===== src/rtl/ps2_host_tx.sv =====
// Host-to-device PS/2 transmitter: inhibits the bus, issues a request-to-send and
// shifts one command byte out on the device-generated clock, then checks the ACK.
module ps2_host_tx #(
  parameter int INHIBIT_CYCLES = 10000,
  parameter int TIMEOUT_CYCLES = 2000000
) (
  input  logic       clk,
  input  logic       rst,
  input  logic       ps2_clk,
  input  logic       ps2_data,
  input  logic [7:0] tx_data,
  input  logic       tx_valid,
  output logic       tx_ready,
  output logic       tx_done,
  output logic       tx_error,
  output logic       busy,
  output logic       ps2_clk_oe,
  output logic       ps2_data_oe
);

  localparam int MAX_CYCLES = (TIMEOUT_CYCLES > INHIBIT_CYCLES) ? TIMEOUT_CYCLES : INHIBIT_CYCLES;
  localparam int CNT_W      = $clog2(MAX_CYCLES + 1);
  localparam logic [CNT_W-1:0] INHIBIT_LAST = CNT_W'(INHIBIT_CYCLES - 1);
  localparam logic [CNT_W-1:0] TIMEOUT_LAST = CNT_W'(TIMEOUT_CYCLES - 1);
  localparam logic [CNT_W-1:0] CNT_ZERO     = {CNT_W{1'b0}};
  localparam logic [CNT_W-1:0] CNT_ONE      = CNT_W'(1'b1);

  typedef enum logic [2:0] {
    ST_IDLE    = 3'd0,
    ST_INHIBIT = 3'd1,
    ST_REQ     = 3'd2,
    ST_SEND    = 3'd3,
    ST_ACK     = 3'd4,
    ST_RELEASE = 3'd5
  } state_t;

  function automatic logic odd_parity(input logic [7:0] d);
    return ~^d;
  endfunction

  state_t           state_r, state_nxt_s;
  logic [CNT_W-1:0] cnt_r, cnt_nxt_s;
  logic [3:0]       bit_cnt_r, bit_cnt_nxt_s;
  logic [9:0]       frame_r, frame_nxt_s;
  logic [2:0]       clk_sync_r, data_sync_r;
  logic             clk_oe_r, clk_oe_nxt_s;
  logic             data_oe_r, data_oe_nxt_s;
  logic             tx_ready_r, busy_r, tx_done_r, tx_error_r;
  logic             done_nxt_s, error_nxt_s;
  logic             fall_s, ack_low_s, bit_sel_s;

  assign fall_s    = ~clk_sync_r[1] & clk_sync_r[2];
  assign ack_low_s = ~data_sync_r[1];

  // Next state, counters and registered-output values for the transmit sequence.
  always_comb begin
    state_nxt_s   = state_r;
    cnt_nxt_s     = cnt_r;
    bit_cnt_nxt_s = bit_cnt_r;
    frame_nxt_s   = frame_r;
    clk_oe_nxt_s  = 1'b0;
    data_oe_nxt_s = 1'b0;
    done_nxt_s    = 1'b0;
    error_nxt_s   = 1'b0;
    if (bit_cnt_r < 4'd10) begin
      bit_sel_s = frame_r[bit_cnt_r];
    end else begin
      bit_sel_s = 1'b1;
    end
    case (state_r)
      ST_IDLE: begin
        if (tx_valid && tx_ready_r) begin
          state_nxt_s  = ST_INHIBIT;
          cnt_nxt_s    = CNT_ZERO;
          frame_nxt_s  = {1'b1, odd_parity(tx_data), tx_data};
          clk_oe_nxt_s = 1'b1;
        end else begin
          state_nxt_s = ST_IDLE;
        end
      end
      ST_INHIBIT: begin
        clk_oe_nxt_s = 1'b1;
        if (cnt_r == INHIBIT_LAST) begin
          state_nxt_s   = ST_REQ;
          data_oe_nxt_s = 1'b1;
        end else begin
          cnt_nxt_s = cnt_r + CNT_ONE;
        end
      end
      ST_REQ: begin
        state_nxt_s   = ST_SEND;
        cnt_nxt_s     = CNT_ZERO;
        bit_cnt_nxt_s = 4'd0;
        data_oe_nxt_s = 1'b1;
      end
      ST_SEND: begin
        data_oe_nxt_s = data_oe_r;
        if (fall_s) begin
          cnt_nxt_s     = CNT_ZERO;
          data_oe_nxt_s = ~bit_sel_s;
          bit_cnt_nxt_s = (bit_cnt_r == 4'd10) ? 4'd10 : bit_cnt_r + 4'd1;
          if (bit_cnt_r == 4'd9) begin
            state_nxt_s = ST_ACK;
          end else begin
            state_nxt_s = ST_SEND;
          end
        end else if (cnt_r == TIMEOUT_LAST) begin
          error_nxt_s   = 1'b1;
          data_oe_nxt_s = 1'b0;
          state_nxt_s   = ST_IDLE;
        end else begin
          cnt_nxt_s = cnt_r + CNT_ONE;
        end
      end
      ST_ACK: begin
        if (fall_s) begin
          done_nxt_s  = ack_low_s;
          error_nxt_s = ~ack_low_s;
          cnt_nxt_s   = CNT_ZERO;
          state_nxt_s = ST_RELEASE;
        end else if (cnt_r == TIMEOUT_LAST) begin
          error_nxt_s = 1'b1;
          state_nxt_s = ST_IDLE;
        end else begin
          cnt_nxt_s = cnt_r + CNT_ONE;
        end
      end
      ST_RELEASE: begin
        // Wait for the device to let go of both lines before accepting again.
        if (clk_sync_r[2] && data_sync_r[2]) begin
          state_nxt_s = ST_IDLE;
        end else begin
          state_nxt_s = ST_RELEASE;
        end
      end
      default: begin
        state_nxt_s = ST_IDLE;
      end
    endcase
  end

  // State, synchronisers and registered outputs; reset releases the pads at once.
  always_ff @(posedge clk or posedge rst) begin
    if (rst) begin
      state_r     <= ST_IDLE;
      cnt_r       <= CNT_ZERO;
      bit_cnt_r   <= 4'd0;
      frame_r     <= 10'd0;
      clk_sync_r  <= 3'b111;
      data_sync_r <= 3'b111;
      clk_oe_r    <= 1'b0;
      data_oe_r   <= 1'b0;
      tx_ready_r  <= 1'b1;
      busy_r      <= 1'b0;
      tx_done_r   <= 1'b0;
      tx_error_r  <= 1'b0;
    end else begin
      state_r     <= state_nxt_s;
      cnt_r       <= cnt_nxt_s;
      bit_cnt_r   <= bit_cnt_nxt_s;
      frame_r     <= frame_nxt_s;
      clk_sync_r  <= {clk_sync_r[1:0], ps2_clk};
      data_sync_r <= {data_sync_r[1:0], ps2_data};
      clk_oe_r    <= clk_oe_nxt_s;
      data_oe_r   <= data_oe_nxt_s;
      tx_ready_r  <= (state_nxt_s == ST_IDLE);
      busy_r      <= (state_nxt_s != ST_IDLE);
      tx_done_r   <= done_nxt_s;
      tx_error_r  <= error_nxt_s;
    end
  end

  assign tx_ready    = tx_ready_r;
  assign busy        = busy_r;
  assign tx_done     = tx_done_r;
  assign tx_error    = tx_error_r;
  assign ps2_clk_oe  = clk_oe_r;
  assign ps2_data_oe = data_oe_r;

endmodule


===== config.mk =====
export PLATFORM = asap7
export DESIGN_NAME = ps2_host_tx
export DESIGN_NICKNAME = d
export VERILOG_FILES = /design/src/rtl/ps2_host_tx.sv
export SDC_FILE = /design/constraint.sdc
export NUM_CORES = 1
export LEC_CHECK = 0
export ABC_CLOCK_PERIOD_IN_PS = 650
export BUFFER_PORTS_ARGS = -buffer_cell BUFx2_ASAP7_75t_R
export CAP_MARGIN = 20
export CORE_MARGIN = 2
export CORE_UTILIZATION = 55
export CORNER = BC
export CTS_CLUSTER_SIZE = 30
export DETAILED_ROUTE_END_ITERATION = 12
export PLACE_DENSITY = 0.75
export SLEW_MARGIN = 20
export SYNTH_ARGS = -nofsm -noshare
export SYNTH_HDL_FRONTEND = slang
export SYNTH_SLANG_ARGS = --single-unit
export TNS_END_PERCENT = 10

===== constraint.sdc =====
# times in ps, capacitances in fF
create_clock -name clk -period 650 [get_ports clk]
set_clock_uncertainty 5 [all_clocks]
set_input_delay 32.5 -clock clk [delete_from_list [all_inputs] [get_ports clk]]
set_output_delay 32.5 -clock clk [all_outputs]
set_load 0.5 [all_outputs]

===== asap7_excerpts/config.mk =====
# From asap7/config.mk (excerpt)
# The design's config.mk overrides what is set with ?=.
export DONT_USE_CELLS          = *x1p*_ASAP7* *xp*_ASAP7*
export DONT_USE_CELLS          += SDF* ICG*
export IO_PLACER_H             ?= M4
export IO_PLACER_V             ?= M5
export PLACE_DENSITY ?= 0.60
export MIN_ROUTING_LAYER       ?= M2
export MIN_CLK_ROUTING_LAYER   ?= M4
export MAX_ROUTING_LAYER       ?= M7

===== asap7_excerpts/tech.lef =====
# From asap7/lef/asap7_tech_1x_201209.lef (excerpt)
LAYER M1
  TYPE ROUTING ;
  DIRECTION VERTICAL ;
  PITCH 0.036 ;
  WIDTH 0.018 ;
END M1
LAYER M2
  TYPE ROUTING ;
  DIRECTION HORIZONTAL ;
  WIDTH 0.018 ;
  PITCH 0.045 0.036 ;
END M2
LAYER M3
  TYPE ROUTING ;
  DIRECTION VERTICAL ;
  PITCH 0.036 ;
  WIDTH 0.018 ;
END M3
LAYER M4
  TYPE ROUTING ;
  DIRECTION HORIZONTAL ;
  PITCH 0.048 ;
  WIDTH 0.024 ;
END M4
LAYER M5
  TYPE ROUTING ;
  DIRECTION VERTICAL ;
  PITCH 0.048 ;
  WIDTH 0.024 ;
END M5
LAYER M6
  TYPE ROUTING ;
  DIRECTION HORIZONTAL ;
  PITCH 0.064 ;
  WIDTH 0.032 ;
END M6
LAYER M7
  TYPE ROUTING ;
  DIRECTION VERTICAL ;
  PITCH 0.064 ;
  WIDTH 0.032 ;
  TYPE ROUTING ;
  DIRECTION VERTICAL ;
END M7
# From asap7/lef/asap7sc7p5t_28_R_1x_220121a.lef (excerpt)
SITE asap7sc7p5t
  CLASS CORE ;
  SIZE 0.054 BY 0.270 ;
END asap7sc7p5t

===== asap7_excerpts/setRC.tcl =====
# From asap7/setRC.tcl (excerpt)
# Resistance in kohm and capacitance in fF, per um of wire. Final timing uses extracted values instead.
set_layer_rc -layer M2 -resistance 4.62311E-02 -capacitance 1.84542E-01
set_layer_rc -layer M3 -resistance 3.63251E-02 -capacitance 1.53955E-01
set_layer_rc -layer M4 -resistance 2.03083E-02 -capacitance 1.89434E-01
set_layer_rc -layer M5 -resistance 1.93005E-02 -capacitance 1.71593E-01
set_layer_rc -layer M6 -resistance 1.18619E-02 -capacitance 1.76146E-01
set_layer_rc -layer M7 -resistance 1.25311E-02 -capacitance 1.47030E-01
set_wire_rc -signal -resistance 3.23151E-02 -capacitance 1.73323E-01
set_wire_rc -clock -resistance 5.13971E-02 -capacitance 1.44549E-01

===== asap7_excerpts/cells.lib =====
/* An excerpt, not the whole library; the values are those that the flow read. Cells: for some kinds
   of gate, the type with the most total area after synthesis of the first run. Some cells of the
   worst setup path after layout of the first run are included. Some of that path's arcs have their
   delay table, in full. Of an arc's conditions, only those that set its delay on the path are kept.
   All files have the units and conditions of the first. Everything else is left out. */
/* asap7/lib/NLDM/asap7sc7p5t_OA_RVT_FF_nldm_211120.lib.gz */
library (asap7sc7p5t_OA_RVT_FF_nldm_211120) {
  delay_model : table_lookup;
  capacitive_load_unit (1,ff);
  leakage_power_unit : "1pW";
  time_unit : "1ps";
  voltage_unit : "1V";
  nom_temperature : 0;
  nom_voltage : 0.77;
  operating_conditions (PVT_0P77V_0C) {
    process : 1;
    temperature : 0;
    voltage : 0.77;
  }
  lu_table_template (delay_template_7x7_x1) {
    variable_1 : input_net_transition;
    variable_2 : total_output_net_capacitance;
  }
  cell (OAI22x1_ASAP7_75t_R) {
    area : 0.1458;
    pin (Y) {
      direction : output;
      function : "(!A1 * !A2) + (!B1 * !B2)";
      timing () {
        related_pin : "B2";
        timing_sense : negative_unate;
        timing_type : combinational;
        when : "(A1 * !A2 * !B1)";
        cell_fall (delay_template_7x7_x1) {
          index_1 ("5, 10, 20, 40, 80, 160, 320");
          index_2 ("0.72, 1.44, 2.88, 5.76, 11.52, 23.04, 46.08");
          values ( \
            "7.138, 8.64791, 11.601, 17.3813, 28.8699, 51.8426, 97.6428", \
            "8.05121, 9.60225, 12.5461, 18.3949, 29.9294, 52.8797, 98.694", \
            "9.33933, 11.1408, 14.4148, 20.351, 31.867, 54.8849, 100.762", \
            "11.217, 13.3483, 17.1957, 23.9078, 35.9585, 59.0341, 104.785", \
            "13.4146, 16.1956, 21.0036, 29.1078, 42.8369, 67.1566, 112.985", \
            "15.5015, 19.2701, 25.5881, 36.1023, 52.9965, 80.8047, 128.96", \
            "16.3997, 21.442, 30.1038, 44.0085, 65.7968, 100.239, 155.761" \
          );
        }
      }
    }
    pin (A1) {
      direction : input;
      capacitance : 1.19764;
      rise_capacitance : 1.18129;
      fall_capacitance : 1.19764;
    }
    pin (A2) {
      direction : input;
      capacitance : 1.33519;
      rise_capacitance : 1.33519;
      fall_capacitance : 1.33423;
    }
    pin (B1) {
      direction : input;
      capacitance : 1.10439;
      rise_capacitance : 1.10301;
      fall_capacitance : 1.10439;
    }
    pin (B2) {
      direction : input;
      capacitance : 1.24926;
      rise_capacitance : 1.24926;
      fall_capacitance : 1.23281;
    }
  }
}
/* asap7/lib/NLDM/asap7sc7p5t_SIMPLE_RVT_FF_nldm_211120.lib.gz */
library (asap7sc7p5t_SIMPLE_RVT_FF_nldm_250407) {
  lu_table_template (delay_template_7x7) {
    variable_1 : input_net_transition;
    variable_2 : total_output_net_capacitance;
  }
  cell (AND5x2_ASAP7_75t_R) {
    area : 0.2916;
    pin (Y) {
      direction : output;
      function : "(A * B * C * D * E)";
      timing () {
        related_pin : "E";
        timing_sense : positive_unate;
        timing_type : combinational;
        cell_rise (delay_template_7x7) {
          index_1 ("5, 10, 20, 40, 80, 160, 320");
          index_2 ("5.76, 11.52, 23.04, 46.08, 92.16, 184.32, 368.64");
          values ( \
            "35.9003, 44.987, 61.1572, 91.8857, 152.695, 274.155, 516.956", \
            "36.7176, 45.8078, 61.9676, 92.703, 153.517, 274.996, 517.848", \
            "37.9501, 47.04, 63.2101, 93.9456, 154.758, 276.242, 519.095", \
            "39.7124, 48.8193, 65.0136, 95.7728, 156.586, 278.061, 520.869", \
            "41.7991, 51.0256, 67.3478, 98.1788, 159.009, 280.44, 523.337", \
            "43.8943, 53.3024, 69.7457, 100.691, 161.687, 283.104, 525.983", \
            "44.7968, 54.7121, 71.6465, 102.9, 163.937, 285.655, 528.368" \
          );
        }
      }
    }
    pin (A) {
      direction : input;
      capacitance : 1.08663;
      rise_capacitance : 1.08328;
      fall_capacitance : 1.08663;
    }
    pin (B) {
      direction : input;
      capacitance : 1.0386;
      rise_capacitance : 1.0386;
      fall_capacitance : 1.00759;
    }
    pin (C) {
      direction : input;
      capacitance : 1.07039;
      rise_capacitance : 1.07039;
      fall_capacitance : 1.03911;
    }
    pin (D) {
      direction : input;
      capacitance : 1.03709;
      rise_capacitance : 1.03709;
      fall_capacitance : 1.00225;
    }
    pin (E) {
      direction : input;
      capacitance : 1.02537;
      rise_capacitance : 1.02537;
      fall_capacitance : 0.990492;
    }
  }
  cell (NAND2x1_ASAP7_75t_R) {
    area : 0.08748;
    cell_leakage_power : 73.0228;
    leakage_power () {
      value : 73.0228;
    }
    pin (Y) {
      direction : output;
      function : "(!A) + (!B)";
    }
    pin (A) {
      direction : input;
      capacitance : 1.07898;
      rise_capacitance : 1.07898;
      fall_capacitance : 1.04531;
    }
    pin (B) {
      direction : input;
      capacitance : 1.08055;
      rise_capacitance : 1.07894;
      fall_capacitance : 1.08055;
    }
  }
  cell (NOR2x2_ASAP7_75t_R) {
    area : 0.1458;
    pin (Y) {
      direction : output;
      function : "(!A * !B)";
      timing () {
        related_pin : "A";
        timing_sense : negative_unate;
        timing_type : combinational;
        cell_fall (delay_template_7x7) {
          index_1 ("5, 10, 20, 40, 80, 160, 320");
          index_2 ("1.44, 2.88, 5.76, 11.52, 23.04, 46.08, 92.16");
          values ( \
            "6.93264, 8.73211, 12.1946, 18.9811, 32.4361, 59.2911, 112.931", \
            "8.44666, 10.2645, 13.7471, 20.5541, 34.041, 60.8854, 114.546", \
            "10.7156, 13.02, 16.8879, 23.7455, 37.2477, 64.1424, 117.774", \
            "13.7775, 16.8085, 21.8272, 29.9906, 43.7167, 70.5953, 124.258", \
            "17.9366, 21.8517, 28.4557, 39.1611, 55.9979, 83.5882, 137.283", \
            "23.6692, 28.6913, 37.2894, 51.4539, 73.5418, 107.884, 163.325", \
            "31.7071, 38.2692, 49.5177, 67.7089, 96.9505, 142.348, 211.687" \
          );
        }
      }
    }
    pin (A) {
      direction : input;
      capacitance : 2.10831;
      rise_capacitance : 2.03878;
      fall_capacitance : 2.10831;
    }
    pin (B) {
      direction : input;
      capacitance : 2.22658;
      rise_capacitance : 2.22658;
      fall_capacitance : 2.22236;
    }
  }
  cell (OR3x1_ASAP7_75t_R) {
    area : 0.08748;
    cell_leakage_power : 72.8067;
    leakage_power () {
      value : 72.8067;
    }
    pin (Y) {
      direction : output;
      function : "(A) + (B) + (C)";
    }
    pin (A) {
      direction : input;
      capacitance : 0.653695;
      rise_capacitance : 0.653695;
      fall_capacitance : 0.652467;
    }
    pin (B) {
      direction : input;
      capacitance : 0.613187;
      rise_capacitance : 0.60146;
      fall_capacitance : 0.613187;
    }
    pin (C) {
      direction : input;
      capacitance : 0.646268;
      rise_capacitance : 0.633163;
      fall_capacitance : 0.646268;
    }
  }
}
/* asap7/lib/NLDM/asap7sc7p5t_SEQ_RVT_FF_nldm_220123.lib */
library (asap7sc7p5t_SEQ_RVT_FF_nldm_220123) {
  cell (DFFASRHQNx1_ASAP7_75t_R) {
    area : 0.37908;
    leakage_power () {
      value : 190.671;
    }
    pin (QN) {
      direction : output;
      function : "IQN";
    }
    pin (CLK) {
      direction : input;
      capacitance : 0.503152;
      rise_capacitance : 0.503152;
      fall_capacitance : 0.502958;
    }
    pin (D) {
      direction : input;
      capacitance : 0.623429;
      rise_capacitance : 0.623429;
      fall_capacitance : 0.620511;
    }
    pin (RESETN) {
      direction : input;
      capacitance : 0.802909;
      rise_capacitance : 0.802909;
      fall_capacitance : 0.800303;
    }
    pin (SETN) {
      direction : input;
      capacitance : 1.16446;
      rise_capacitance : 1.16211;
      fall_capacitance : 1.16446;
    }
    ff (IQN,IQNN) {
      clear : "!SETN";
      clocked_on : "CLK";
      next_state : "!D";
      preset : "!RESETN";
    }
  }
}

; ---- The excerpt's cells in the synthesized netlist of the first run
[synth_cell_usage]
columns = cell_type, count, area_um2
row1 = DFFASRHQNx1, 50, 18.954
row2 = OR3x1, 27, 2.362
row3 = NAND2x1, 24, 2.100
row4 = OAI22x1, 9, 1.312
row5 = AND5x2, 1, 0.292
row6 = NOR2x2, 1, 0.146
row7 = types not in the excerpt (26), 213, 19.683
row8 = total, 325, 44.848

; ---- Slew, load and delay along the final worst setup path of the first run
; Extracted parasitics: loads include the wires, and delays are computed at the effective capacitance, not at the whole load.
[layout_path_start]
path_kind = register to register
launch_clk_at_ps = 43.8
[layout_arcs]
columns = cell_type, arc, edges, input_wire_delay_ps, in_slew_ps, fanout, load_fF, cell_delay_ps, t_out_ps
row1 = DFFASRHQNx1, CLK->QN, rise->rise, 0.0, 37.2, 10, 9.00, 72.5, 116.3
row2 = AND4x1, D->Y, rise->rise, 0.8, 64.8, 1, 0.79, 26.2, 143.3
row3 = AND5x1, E->Y, rise->rise, 0.1, 11.3, 2, 1.83, 33.1, 176.5
row4 = AND5x2, E->Y, rise->rise, 0.2, 19.0, 4, 4.32, 35.5, 212.2
row5 = NOR2x2, A->Y, rise->fall, 0.3, 21.0, 25, 23.95, 34.7, 247.2
row6 = NAND2x2, A->Y, fall->rise, 6.1, 73.6, 14, 20.37, 53.0, 306.3
row7 = OAI22x1, B2->Y, rise->fall, 7.7, 86.8, 1, 0.95, 14.5, 328.4
[layout_path_end]
arrival_time_ps = 328.5
t_required_ps = 683.6
setup_slack_ps = 355.0

==> results of run 1 <==
## path summary, 6_finish.rpt
path / startpoint / to / slack (ps) / cells past startpoint
max in group asynchronous: rst / data_sync_r[0]$_DFF_PP1_ / 568 / 3
worst max register to register: cnt_r[5]$_DFFE_PP0P_ / cnt_r[13]$_DFFE_PP0P_ / 355 / 6
worst max-delay path: cnt_r[5]$_DFFE_PP0P_ / cnt_r[13]$_DFFE_PP0P_ / 355 / 6
worst min-delay path: ps2_data / data_sync_r[0]$_DFF_PP1_ / 3 / 3
min in group asynchronous: rst / cnt_r[10]$_DFFE_PP0P_ / 13 / 3
worst min register to register: clk_sync_r[0]$_DFF_PP1_ / clk_sync_r[1]$_DFF_PP1_ / 26 / 1
## synth_stat cells, types with 5 or more instances
master	n	share of area (%)
AND2x2	7	1.4
AND3x1	8	1.6
AND4x1	5	1.1
AO21x1	14	2.7
AOI21x1	8	2.1
BUFx2	16	2.6
BUFx3	5	0.98
DFFASRHQNx1	50	42
INVx1	45	4.4
NAND2x1	24	4.7
NOR2x1	12	2.3
OA211x2	10	2.6
OA21x2	14	3.2
OAI21x1	10	2.6
OAI22x1	9	2.9
OR2x2	9	1.8
OR3x1	27	5.3
OR4x1	17	3.9
XNOR2x2	9	3.2
## power by group through the flow
| stage | logic (mW) | clock network (mW) | registers [mW] |
|---|---|---|---|
| 6_report | 0.113 | 0.0561 | 0.162 |
| 5_1_grt | 0.119 | 0.0604 | 0.164 |
| 4_1_cts | 0.113 | 0.0570 | 0.161 |
| 3_5_place_dp | 0.111 | 0 | 0.164 |
| 3_3_place_gp | 0.110 | 0 | 0.164 |
| 2_1_floorplan | 0.118 | 0 | 0.151 |
## kinds of logic after synthesis
logic type | share of synthesized area [%]
simple gates | 26.5
compound gates | 19.0
buf+inv | 8.94
flops | 42.3
xor+xnor | 3.22
other cells | 0.0975
## per-stage QoR
| step | instances | hold slack (ps) |
|---|---|---|
| 2_1_floorplan | 374 | 17.5 |
| 3_3_place_gp | 433 | 26.0 |
| 3_5_place_dp | 433 | 26.1 |
| 4_1_cts | 449 | 0.868 |
| 5_1_grt | 450 | 0.289 |
| 6_report | 450 | 2.95 |
## what timing repair did
| item | CTS | global route |
|---|---|---|
| hold buffers | 8 | 1 |
| endpoints found under the hold margin | 6 | 1 |
| setup buffers | 0 | 0 |
| gates resized for setup | 0 | 0 |
## flip-flops by register name, summed over array words and instances (netlist names)
signal / flops
tx_done: 1
busy: 1
ps2_data_oe: 1
tx_ready: 1
clk_sync_r: 3
state_r: 3
bit_cnt_r: 4
tx_error: 1
frame_r: 10
cnt_r: 21
data_sync_r: 3
ps2_clk_oe: 1
## area by class of cell
cell class	instances	area share [%]
multi-input cells	205	43.9
flip-flops and latches	50	38.1
tie cells	50	4.40
repair buffers	28	4.13
inverters	45	3.96
well taps	64	3.75
clock inverters	3	0.997
clock buffers	5	0.733
## worst min-delay path, cell delays in order
cell,delay (ps)
BUFx2,11
BUFx2,12
BUFx2,12
## routing by layer
layer / part of all wire (%) / GRT usage (%) / wire, µm
M7: 0 / 0 / 0
M4: 11 / 1.76 / 88
M3: 48 / 11.6 / 387
M2: 38 / 14.0 / 307
M6: 0 / 0 / 0
M5: 3.0 / 1.78 / 24
==> reports/results.ini, run 1 <==
[status]
outcome=finished, final reports clean

[placed_design]
port_buffers=18
place_ws_ps=366
dpl_cell_area_um2=48.2
dpl.hpwl_um=585
gp_congestion=0.596

[cells_and_area]
syn_to_final_growth_pct=10.9
final_nets=398
multi_input_area_um2=21.8
design_area_um2=49.7
utilization_pct=64.2
diodes=0
regArea_um2=19.0
final_cell_mix=50 x DFFASRHQNx1, 50 x TIEHIx1, 45 x INVx1
layout-drive-gt1-share_pct=23.1
fillers=443

[synthesis]
ys.flop_type=DFFASRHQNx1
ys.warnings.count=1
synthArstFlopShare_pct=100
synth.avg_cell_area_um2=0.138
synthesis.area_um2=44.8
synth-seq-cells=50
synth.distinct_cells=32
syn_inst=325
ys_seq_area_share_pct=42.3

[floorplan]
boundaryPins=19
dieArea_um2=170
die_h_um=13.0
core.rowCount=32
initial_core_util_pct=57.9
floorplan.core_area_um2=77.4
die_w_um=13.0

[route]
wl_um=807
drcViolationCount=0
drt-initial-drc-count=120
wl_per_cell_um=1.79
dr.pass1.iters=4
drtAntennaViolNets=0
via_per_inst=6.93
vias=3120

[critical_path]
start_kind=register
crit_type=register to register
critPathSlowestCell=DFFASRHQNx1
cp.arrival_ps=329
path_delay_family=simple AND/OR/NAND/NOR gates
crit_required_ps=684
cpPeakStageDelay_ps=72
crit_buf_inv=0
cp_max_fo=25
crit_path_end_kind=register
path_cells=AND4x1 -> AND5x1 -> AND5x2 -> NOR2x2 -> NAND2x2 -> OAI22x1

[pwr]
p_int_mw=0.198
finalPower_mw=0.331
clockPowerShare_pct=17.0
p_sw_mw=0.133
combPwrFrac_pct=34.2
leakage_nw=23.5
power_density_mw_per_mm2=6660
power.share.sequential_pct=48.8
swShare_pct=40.1
peakVddDrop_uv=1620

[clock_tree]
clk_latency_ps=45
clk_pin_slew_worst_paths_ps=37
cts-root-buf=BUFx2
cts_tree=done
cts_buffer_depth=2
cts_buffers=5
clkSinkCount=50
h-tree-depth=2

[sta]
min_period_ps=295
fin_setup_tns_ps=0
fin_crit_sh_pct=45.4
postLayoutSetupSlackWorst_ps=355
setup_viol=0
slew_viol_final=0
worst_pin_slew_ps=122
max_slew_margin_pct=61.7
rsz0062_at_grt=no
finalHoldViolCount=0
fmax_mhz=3390

[grt]
grt_pass1_wl_um=1340
track_usage_pct=5.96
grt_start_max_net_pins=51
grt_pass1_vias=2868
overflow=0

[run]
max_cap_viol_count=0

[min_path]
hp-class=input pin to register

(Power assumes the default switching activity.)
==> run 2: changes to the inputs <==
- ABC_AREA: default -> 1
- ABC_CLOCK_PERIOD_IN_PS: 650 -> 250
- PLACE_DENSITY: 0.75 -> 0.77
- clock period: 650 -> 250 ps (I/O delays scaled with it)
==> run 2 against run 1 <==
Net effect: sequential share of layout area decreased by 7.6 points; via count increased by 20%; register-to-register slack got worse by 340 ps; sequential power increased by 30%; maximum frequency increased by 24%; global-route usage increased by 0.21 points; largest cell class unchanged; synthesized area increased by 19%; critical path depth increased by 2.
==> reports/results.ini, run 2 <==
[route]
dr.pass1.iters=4  ; unchanged
via_per_inst=6.23  ; was 6.93
drt-initial-drc-count=79  ; was 120
wl_um=986  ; was 807 µm
vias=3751  ; was 3120
drcViolationCount=0  ; unchanged
drtAntennaViolNets=0  ; unchanged
wl_per_cell_um=1.64  ; was 1.79 µm

[sta]
max_slew_margin_pct=56.7  ; was 61.7%
worst_pin_slew_ps=139  ; was 122 ps
postLayoutSetupSlackWorst_ps=11.3  ; was 355 ps
fin_crit_sh_pct=95.5  ; was 45.4%
timing.hold.ws_ps=3.67  ; was 2.95 ps
rsz0062_at_grt=no  ; unchanged
fin_setup_tns_ps=0  ; unchanged
fmax_mhz=4190  ; was 3390 MHz
min_period_ps=239  ; was 295 ps
setup_viol=0  ; unchanged
finalHoldViolCount=0  ; unchanged
slew_viol_final=0  ; unchanged

[cells_and_area]
reg.largest.list=cnt_r (21), frame_r (10), bit_cnt_r (4)  ; unchanged
regArea_um2=19.0  ; unchanged
fillers=496  ; was 443
final_cell_mix=64 x INVx1, 61 x NAND2x1, 57 x BUFx2  ; was 50 x DFFASRHQNx1, 50 x TIEHIx1, 45 x INVx1
layout_commonest_cell=INVx1
largest_reg_flops=21  ; unchanged
utilization_pct=67.4  ; was 64.2%
regMostFlops=cnt_r  ; unchanged
final_nets=544  ; was 398
diodes=0  ; unchanged
multi_input_area_um2=29.0  ; was 21.8 µm²
syn_to_final_growth_pct=16.4  ; was 10.9%
layout-drive-gt1-share_pct=23.7  ; was 23.1%

[clock_tree]
cts-root-buf=BUFx2  ; unchanged
clk_pin_slew_worst_paths_ps=33  ; was 37 ps
cts_buffers=5  ; unchanged
cts_buffer_depth=2  ; unchanged
h-tree-depth=2  ; unchanged
cts_tree=done  ; unchanged
ctsResizeCount=0  ; unchanged
clkSinkCount=50  ; unchanged
clk_latency_ps=43  ; was 45 ps

[placed_design]
dpl.hpwl_um=709  ; was 585 µm
place_ws_ps=13.9  ; was 366 ps
gp_congestion=0.551  ; was 0.596
port_buffers=18  ; unchanged

[grt]
grt_pass1_wl_um=1620  ; was 1340 µm
overflow=0  ; unchanged
grt_pass1_vias=3590  ; was 2868
grt_start_max_net_pins=22  ; was 51
track_usage_pct=6.17  ; was 5.96%

[synthesis]
synth_area_leader_cell=DFFASRHQNx1  ; unchanged
synth_top_area_share_pct=35.5  ; was 42.3%
synth.avg_cell_area_um2=0.128  ; was 0.138 µm²
ys.warnings.count=1  ; unchanged
synth-seq-cells=50  ; unchanged
synthesis.area_um2=53.5  ; was 44.8 µm²
syn_inst=418  ; was 325
synthArstFlopShare_pct=100  ; unchanged
synth_area_leaders=DFFASRHQNx1 35%, OAI21x1 11%, NAND2x1 10%, NOR2x1 8.2%, INVx1 5.2%  ; was DFFASRHQNx1 42%, OR3x1 5.3%, NAND2x1 4.7%, INVx1 4.4%, OR4x1 3.9%
synth_most_common_cell=INVx1  ; was DFFASRHQNx1
ys_top_cells_by_count=64 x INVx1, 61 x NAND2x1, 51 x OAI21x1  ; was 50 x DFFASRHQNx1, 45 x INVx1, 27 x OR3x1
ys.flop_type=DFFASRHQNx1  ; unchanged
ys_seq_area_share_pct=35.5  ; was 42.3%
synth.distinct_cells=34  ; was 32

[critical_path]
cpPeakStageDelay_ps=59  ; was 72 ps
start_kind=register  ; unchanged
critPathSlowestCell=DFFASRHQNx1  ; unchanged
crit_type=register to register  ; unchanged
crit_required_ps=274  ; was 684 ps
rr_worst_depth=8  ; was 6
cp_max_fo=12  ; was 25
cp.arrival_ps=263  ; was 329 ps
path_cells=INVx2 -> AND3x1 -> INVx1 -> OA21x2 -> INVx2 -> AND2x2 -> NAND2x1 -> OAI21x1  ; was AND4x1 -> AND5x1 -> AND5x2 -> NOR2x2 -> NAND2x2 -> OAI22x1
crit_path_end_kind=register  ; unchanged
critPathMostFrequentCell=INVx2

[floorplan]
boundaryPins=19  ; unchanged
core.rowCount=35  ; was 32
die_h_um=13.9  ; was 13.0 µm
dieArea_um2=192  ; was 170 µm²
die_w_um=13.9  ; was 13.0 µm
initial_core_util_pct=57.9  ; about the same
floorplan.core_area_um2=92.4  ; was 77.4 µm²

[pwr]
finalPower_mw=0.445  ; was 0.331 mW
power_density_mw_per_mm2=7140  ; was 6660 mW/mm²
leakage_nw=35.0  ; was 23.5 nW
peakVddDrop_uv=3250  ; was 1620 µV

[run]
max_cap_viol_count=0  ; unchanged

[status]
outcome=finished, final reports clean  ; unchanged

[min_path]
hp-class=input pin to async pin  ; was input pin to register

[run 2: cell count changes after synthesis, sizes merged, moves of 15 or more]
cell   change
INV       +30
AO21      +17
NOR2      +40
NAND2     +41
OAI21     +41
OR3       -23
OR4       -15
[run 2: critical path, delay by kind of cell (launching register included)]
kind | cells | cell delay, ps
DFF | 1 | 59
buffers and inverters | 3 | 61
and+or+nand+nor | 3 | 59
AOI/OAI and AO/OA | 2 | 37
[run 2: final timing paths]
| kind | startpoint | endpoint | slack (ps) |
|---|---|---|---|
| worst max-delay path | state_r[0]$_DFF_PP0_ | cnt_r[19]$_DFFE_PP0P_ | 11 |
| worst min-delay path | rst | bit_cnt_r[1]$_DFFE_PP0P_ | 4 |
| worst max register to register | state_r[0]$_DFF_PP0_ | cnt_r[19]$_DFFE_PP0P_ | 11 |
| worst min register to register | clk_sync_r[0]$_DFF_PP1_ | clk_sync_r[1]$_DFF_PP1_ | 27 |
| max in group asynchronous | rst | cnt_r[0]$_DFFE_PP0P_ | 170 |
| min in group clk | ps2_clk | clk_sync_r[0]$_DFF_PP1_ | 9 |
[run 2: kinds of logic after synthesis]
kind of cell           Yosys count  share of synthesized area (%)
XOR/XNOR                         9                           2.70
other                            1                         0.0818
AO/OA/AOI/OAI                   99                           19.9
AND/OR/NAND/NOR                170                           31.7
flip-flops                      50                           35.5
buffers and inverters           89                           10.1
[run 2: timing repair]
action,4_1_cts,5_1_grt
endpoints found under the setup margin,0,1
setup buffers,0,1
endpoints found under the hold margin,19,1
hold buffers,32,1
[run 2: layout make-up]
| type | instances | area share (%) |
|---|---|---|
| Multi-Input combinational cell | 278 | 46.7 |
| Sequential cell | 50 | 30.5 |
| Timing Repair Buffer | 71 | 9.07 |
| Inverter | 75 | 5.62 |
| Tie cell | 50 | 3.52 |
| Tap cell | 70 | 3.28 |
| Clock buffer | 8 | 1.36 |
[run 2: stage by stage]
stage,area (µm²),cells
after CTS,62.1,600
final,62.2,602
after detailed placement,58.9,560
after global routing,62.2,602
after global placement,58.9,560
after floorplan,55.6,467
[run 2: routing by layer]
metal  vias up  GRT usage [%]  wire length, µm
M1        1485              -                -
M2        2077           12.8              336
M3         171           14.1              551
M4          18           1.77               85
M5           0          0.914               12
M6           0              0                0
M7           -              0                0
[run 2: where the power goes]
group | internal (mW) | switching (mW) | total [mW]
Combinational | 0.0305 | 0.0287 | 0.0593
Sequential | 0.206 | 0.00438 | 0.211
Clock | 0.0778 | 0.0966 | 0.174
==> run 3: changes to the inputs <==
==> constraint.sdc (replaced) <==
# times in ps, capacitances in fF
create_clock -name clk -period 250 [get_ports clk]
set_clock_uncertainty 5 [all_clocks]
set_input_delay 25 -clock clk [delete_from_list [all_inputs] [get_ports clk]]
set_output_delay 25 -clock clk [all_outputs]
set_load 0.5 [all_outputs]
==> run 3 against run 2 <==
Net effect: setup slack better by 0.26 ps; first-iteration DRC count shrank 18%; sequential cell count unchanged; global-route usage is 0.11 points lower; clock power about the same; non-clock buffer count fell by 11; sequential power is essentially flat; largest cell class unchanged; clock-buffer cell count unchanged; critical path type unchanged; utilization down 0.87 points; die area unchanged.
==> reports/results.ini, run 3 (synthesized netlist as in run 2, its figures left out) <==
[critical_path]
crit_path_end_kind=register  ; unchanged
cp.arrival_ps=262  ; was 263 ps
reg2reg_slack_ps=12  ; was 11 ps
crit_type=register to register  ; unchanged
r2r_start=state_r[0]$_DFF_PP0_  ; unchanged
cp_max_fo=12  ; unchanged
crit_required_ps=274  ; about the same
timing.rr.end=cnt_r[19]$_DFFE_PP0P_  ; unchanged
start_kind=register  ; unchanged
rr_worst_depth=8  ; unchanged

[run]
max_cap_viol_count=0  ; unchanged

[sta]
min_period_ps=238  ; was 239 ps
setup_viol=0  ; unchanged
rsz0062_at_grt=no  ; unchanged
fin_crit_sh_pct=95.4  ; was 95.5%
worst_pin_slew_ps=139  ; about the same
fin_setup_tns_ps=0  ; unchanged
finalHoldViolCount=0  ; unchanged
slew_viol_final=0  ; unchanged
max_slew_margin_pct=56.5  ; was 56.7%
timing.hold.ws_ps=4.60  ; was 3.67 ps
fmax_mhz=4190  ; about the same
postLayoutSetupSlackWorst_ps=11.6  ; was 11.3 ps

[clock_tree]
clk_pin_slew_worst_paths_ps=34  ; was 33 ps
cts_buffers=5  ; unchanged
h-tree-depth=2  ; unchanged
clk_latency_ps=43  ; about the same
cts-root-buf=BUFx2  ; unchanged
clkSinkCount=50  ; unchanged
cts_tree=done  ; unchanged
cts_buffer_depth=2  ; unchanged

[placed_design]
gp_congestion=0.551  ; unchanged
dp_cells=560  ; unchanged
place_ws_ps=13.9  ; unchanged
dpl.hpwl_um=709  ; unchanged
port_buffers=18  ; unchanged

[status]
outcome=finished, final reports clean  ; unchanged

[pwr]
power_density_mw_per_mm2=7150  ; was 7140 mW/mm²
leakage_nw=34.5  ; was 35.0 nW
clockPowerShare_pct=39.6  ; was 39.2%
p_sw_mw=0.128  ; was 0.130 mW
swShare_pct=29.1  ; was 29.2%
combPwrFrac_pct=12.4  ; was 13.3%
power.share.sequential_pct=47.9  ; was 47.4%
p_int_mw=0.311  ; was 0.315 mW
peakVddDrop_uv=3250  ; about the same

[floorplan]
initial_core_util_pct=57.9  ; unchanged
dieArea_um2=192  ; unchanged
die_h_um=13.9  ; unchanged
boundaryPins=19  ; unchanged
core.rowCount=35  ; unchanged
floorplan.core_area_um2=92.4  ; unchanged
die_w_um=13.9  ; unchanged

[cells_and_area]
layout_commonest_cell=INVx1  ; unchanged
layout-drive-gt1-share_pct=22.1  ; was 23.7%
final_cell_count_no_fill=591  ; was 602
utilization_pct=66.5  ; was 67.4%
syn_to_final_growth_pct=14.9  ; was 16.4%
largest_reg_flops=21  ; unchanged
final_nets=533  ; was 544
reg.largest.list=cnt_r (21), frame_r (10), bit_cnt_r (4)  ; unchanged
diodes=0  ; unchanged
regMostFlops=cnt_r  ; unchanged
final_cell_mix=64 x INVx1, 61 x NAND2x1, 51 x OAI21x1  ; was 64 x INVx1, 61 x NAND2x1, 57 x BUFx2

[min_path]
hp-class=input pin to async pin  ; unchanged

[route]
dr.pass1.iters=4  ; unchanged
via_per_inst=6.29  ; was 6.23
wl_um=957  ; was 986 µm
vias=3719  ; was 3751
drcViolationCount=0  ; unchanged
drt-initial-drc-count=65  ; was 79
wl_per_cell_um=1.62  ; was 1.64 µm
drtAntennaViolNets=0  ; unchanged

[grt]
track_usage_pct=6.06  ; was 6.17%
grt_pass1_vias=3512  ; was 3590
grt_start_max_net_pins=22  ; unchanged
grt_pass1_wl_um=1590  ; was 1620 µm
overflow=0  ; unchanged

[run 3: how the worst max path moves through the flow]
stage | from | endpoint | slack [ps] | cells past startpoint
after floorplan | cnt_r[0]$_DFFE_PP0P_ | cnt_r[5]$_DFFE_PP0P_ | 28 | 11
after CTS | cnt_r[0]$_DFFE_PP0P_ | cnt_r[17]$_DFFE_PP0P_ | 8 | 9
after global routing | cnt_r[10]$_DFFE_PP0P_ | cnt_r[17]$_DFFE_PP0P_ | 1 | 11
final | state_r[0]$_DFF_PP0_ | cnt_r[19]$_DFFE_PP0P_ | 12 | 8
after detailed placement | cnt_r[0]$_DFFE_PP0P_ | cnt_r[17]$_DFFE_PP0P_ | 14 | 9
after global placement | cnt_r[0]$_DFFE_PP0P_ | cnt_r[17]$_DFFE_PP0P_ | 16 | 9
[run 3: metal layers]
| metal | global-route usage [%] | wire (µm) | part of all wire (%) |
|---|---|---|---|
| M6 | 0 | 0 | 0 |
| M2 | 12.5 | 327 | 34 |
| M5 | 0.935 | 13 | 1.4 |
| M3 | 13.9 | 526 | 55 |
| M4 | 1.71 | 89 | 9.3 |
| M7 | 0 | 0 | 0 |
[run 3: critical path, cell delays in order (launching register included)]
cell and delay (ps):
DFFASRHQNx1 59, INVx2 17, AND3x1 29, INVx1 11
OA21x2 28, INVx2 32, AND2x2 23, NAND2x1 8
OAI21x1 9
[run 3: cell type report]
cell class / instances / area, µm²
Sequential cell: 50 / 19.0
Inverter: 75 / 3.50
Clock buffer: 8 / 0.846
Tie cell: 50 / 2.19
Multi-Input combinational cell: 278 / 29.0
Tap cell: 70 / 2.04
Timing Repair Buffer: 60 / 4.84
Fill cell: 503 / 31.0
[run 3: stage by stage]
stage	power [mW]	instance area, µm²
2_1_floorplan	0.254	55.6
3_5_place_dp	0.264	58.9
4_1_cts	0.439	61.0
3_3_place_gp	0.263	58.9
6_report	0.439	61.4
5_1_grt	0.454	61.4
[run 3: repair_timing]
| item | in CTS | in global routing |
|---|---|---|
| endpoints found under the setup margin | 0 | 1 |
| hold endpoints to repair | 10 | 5 |
| hold buffers | 17 | 5 |
| setup buffers | 0 | 1 |
| gates resized for setup | 0 | 0 |
[run 3: power by group through the flow]
stage	Combinational [mW]	Clock, mW	Sequential [mW]
after floorplan	0.0369	0	0.217
after global placement	0.0459	0	0.217
after detailed placement	0.0464	0	0.217
after CTS	0.0521	0.177	0.211
after global routing	0.0576	0.185	0.211
final	0.0546	0.174	0.211
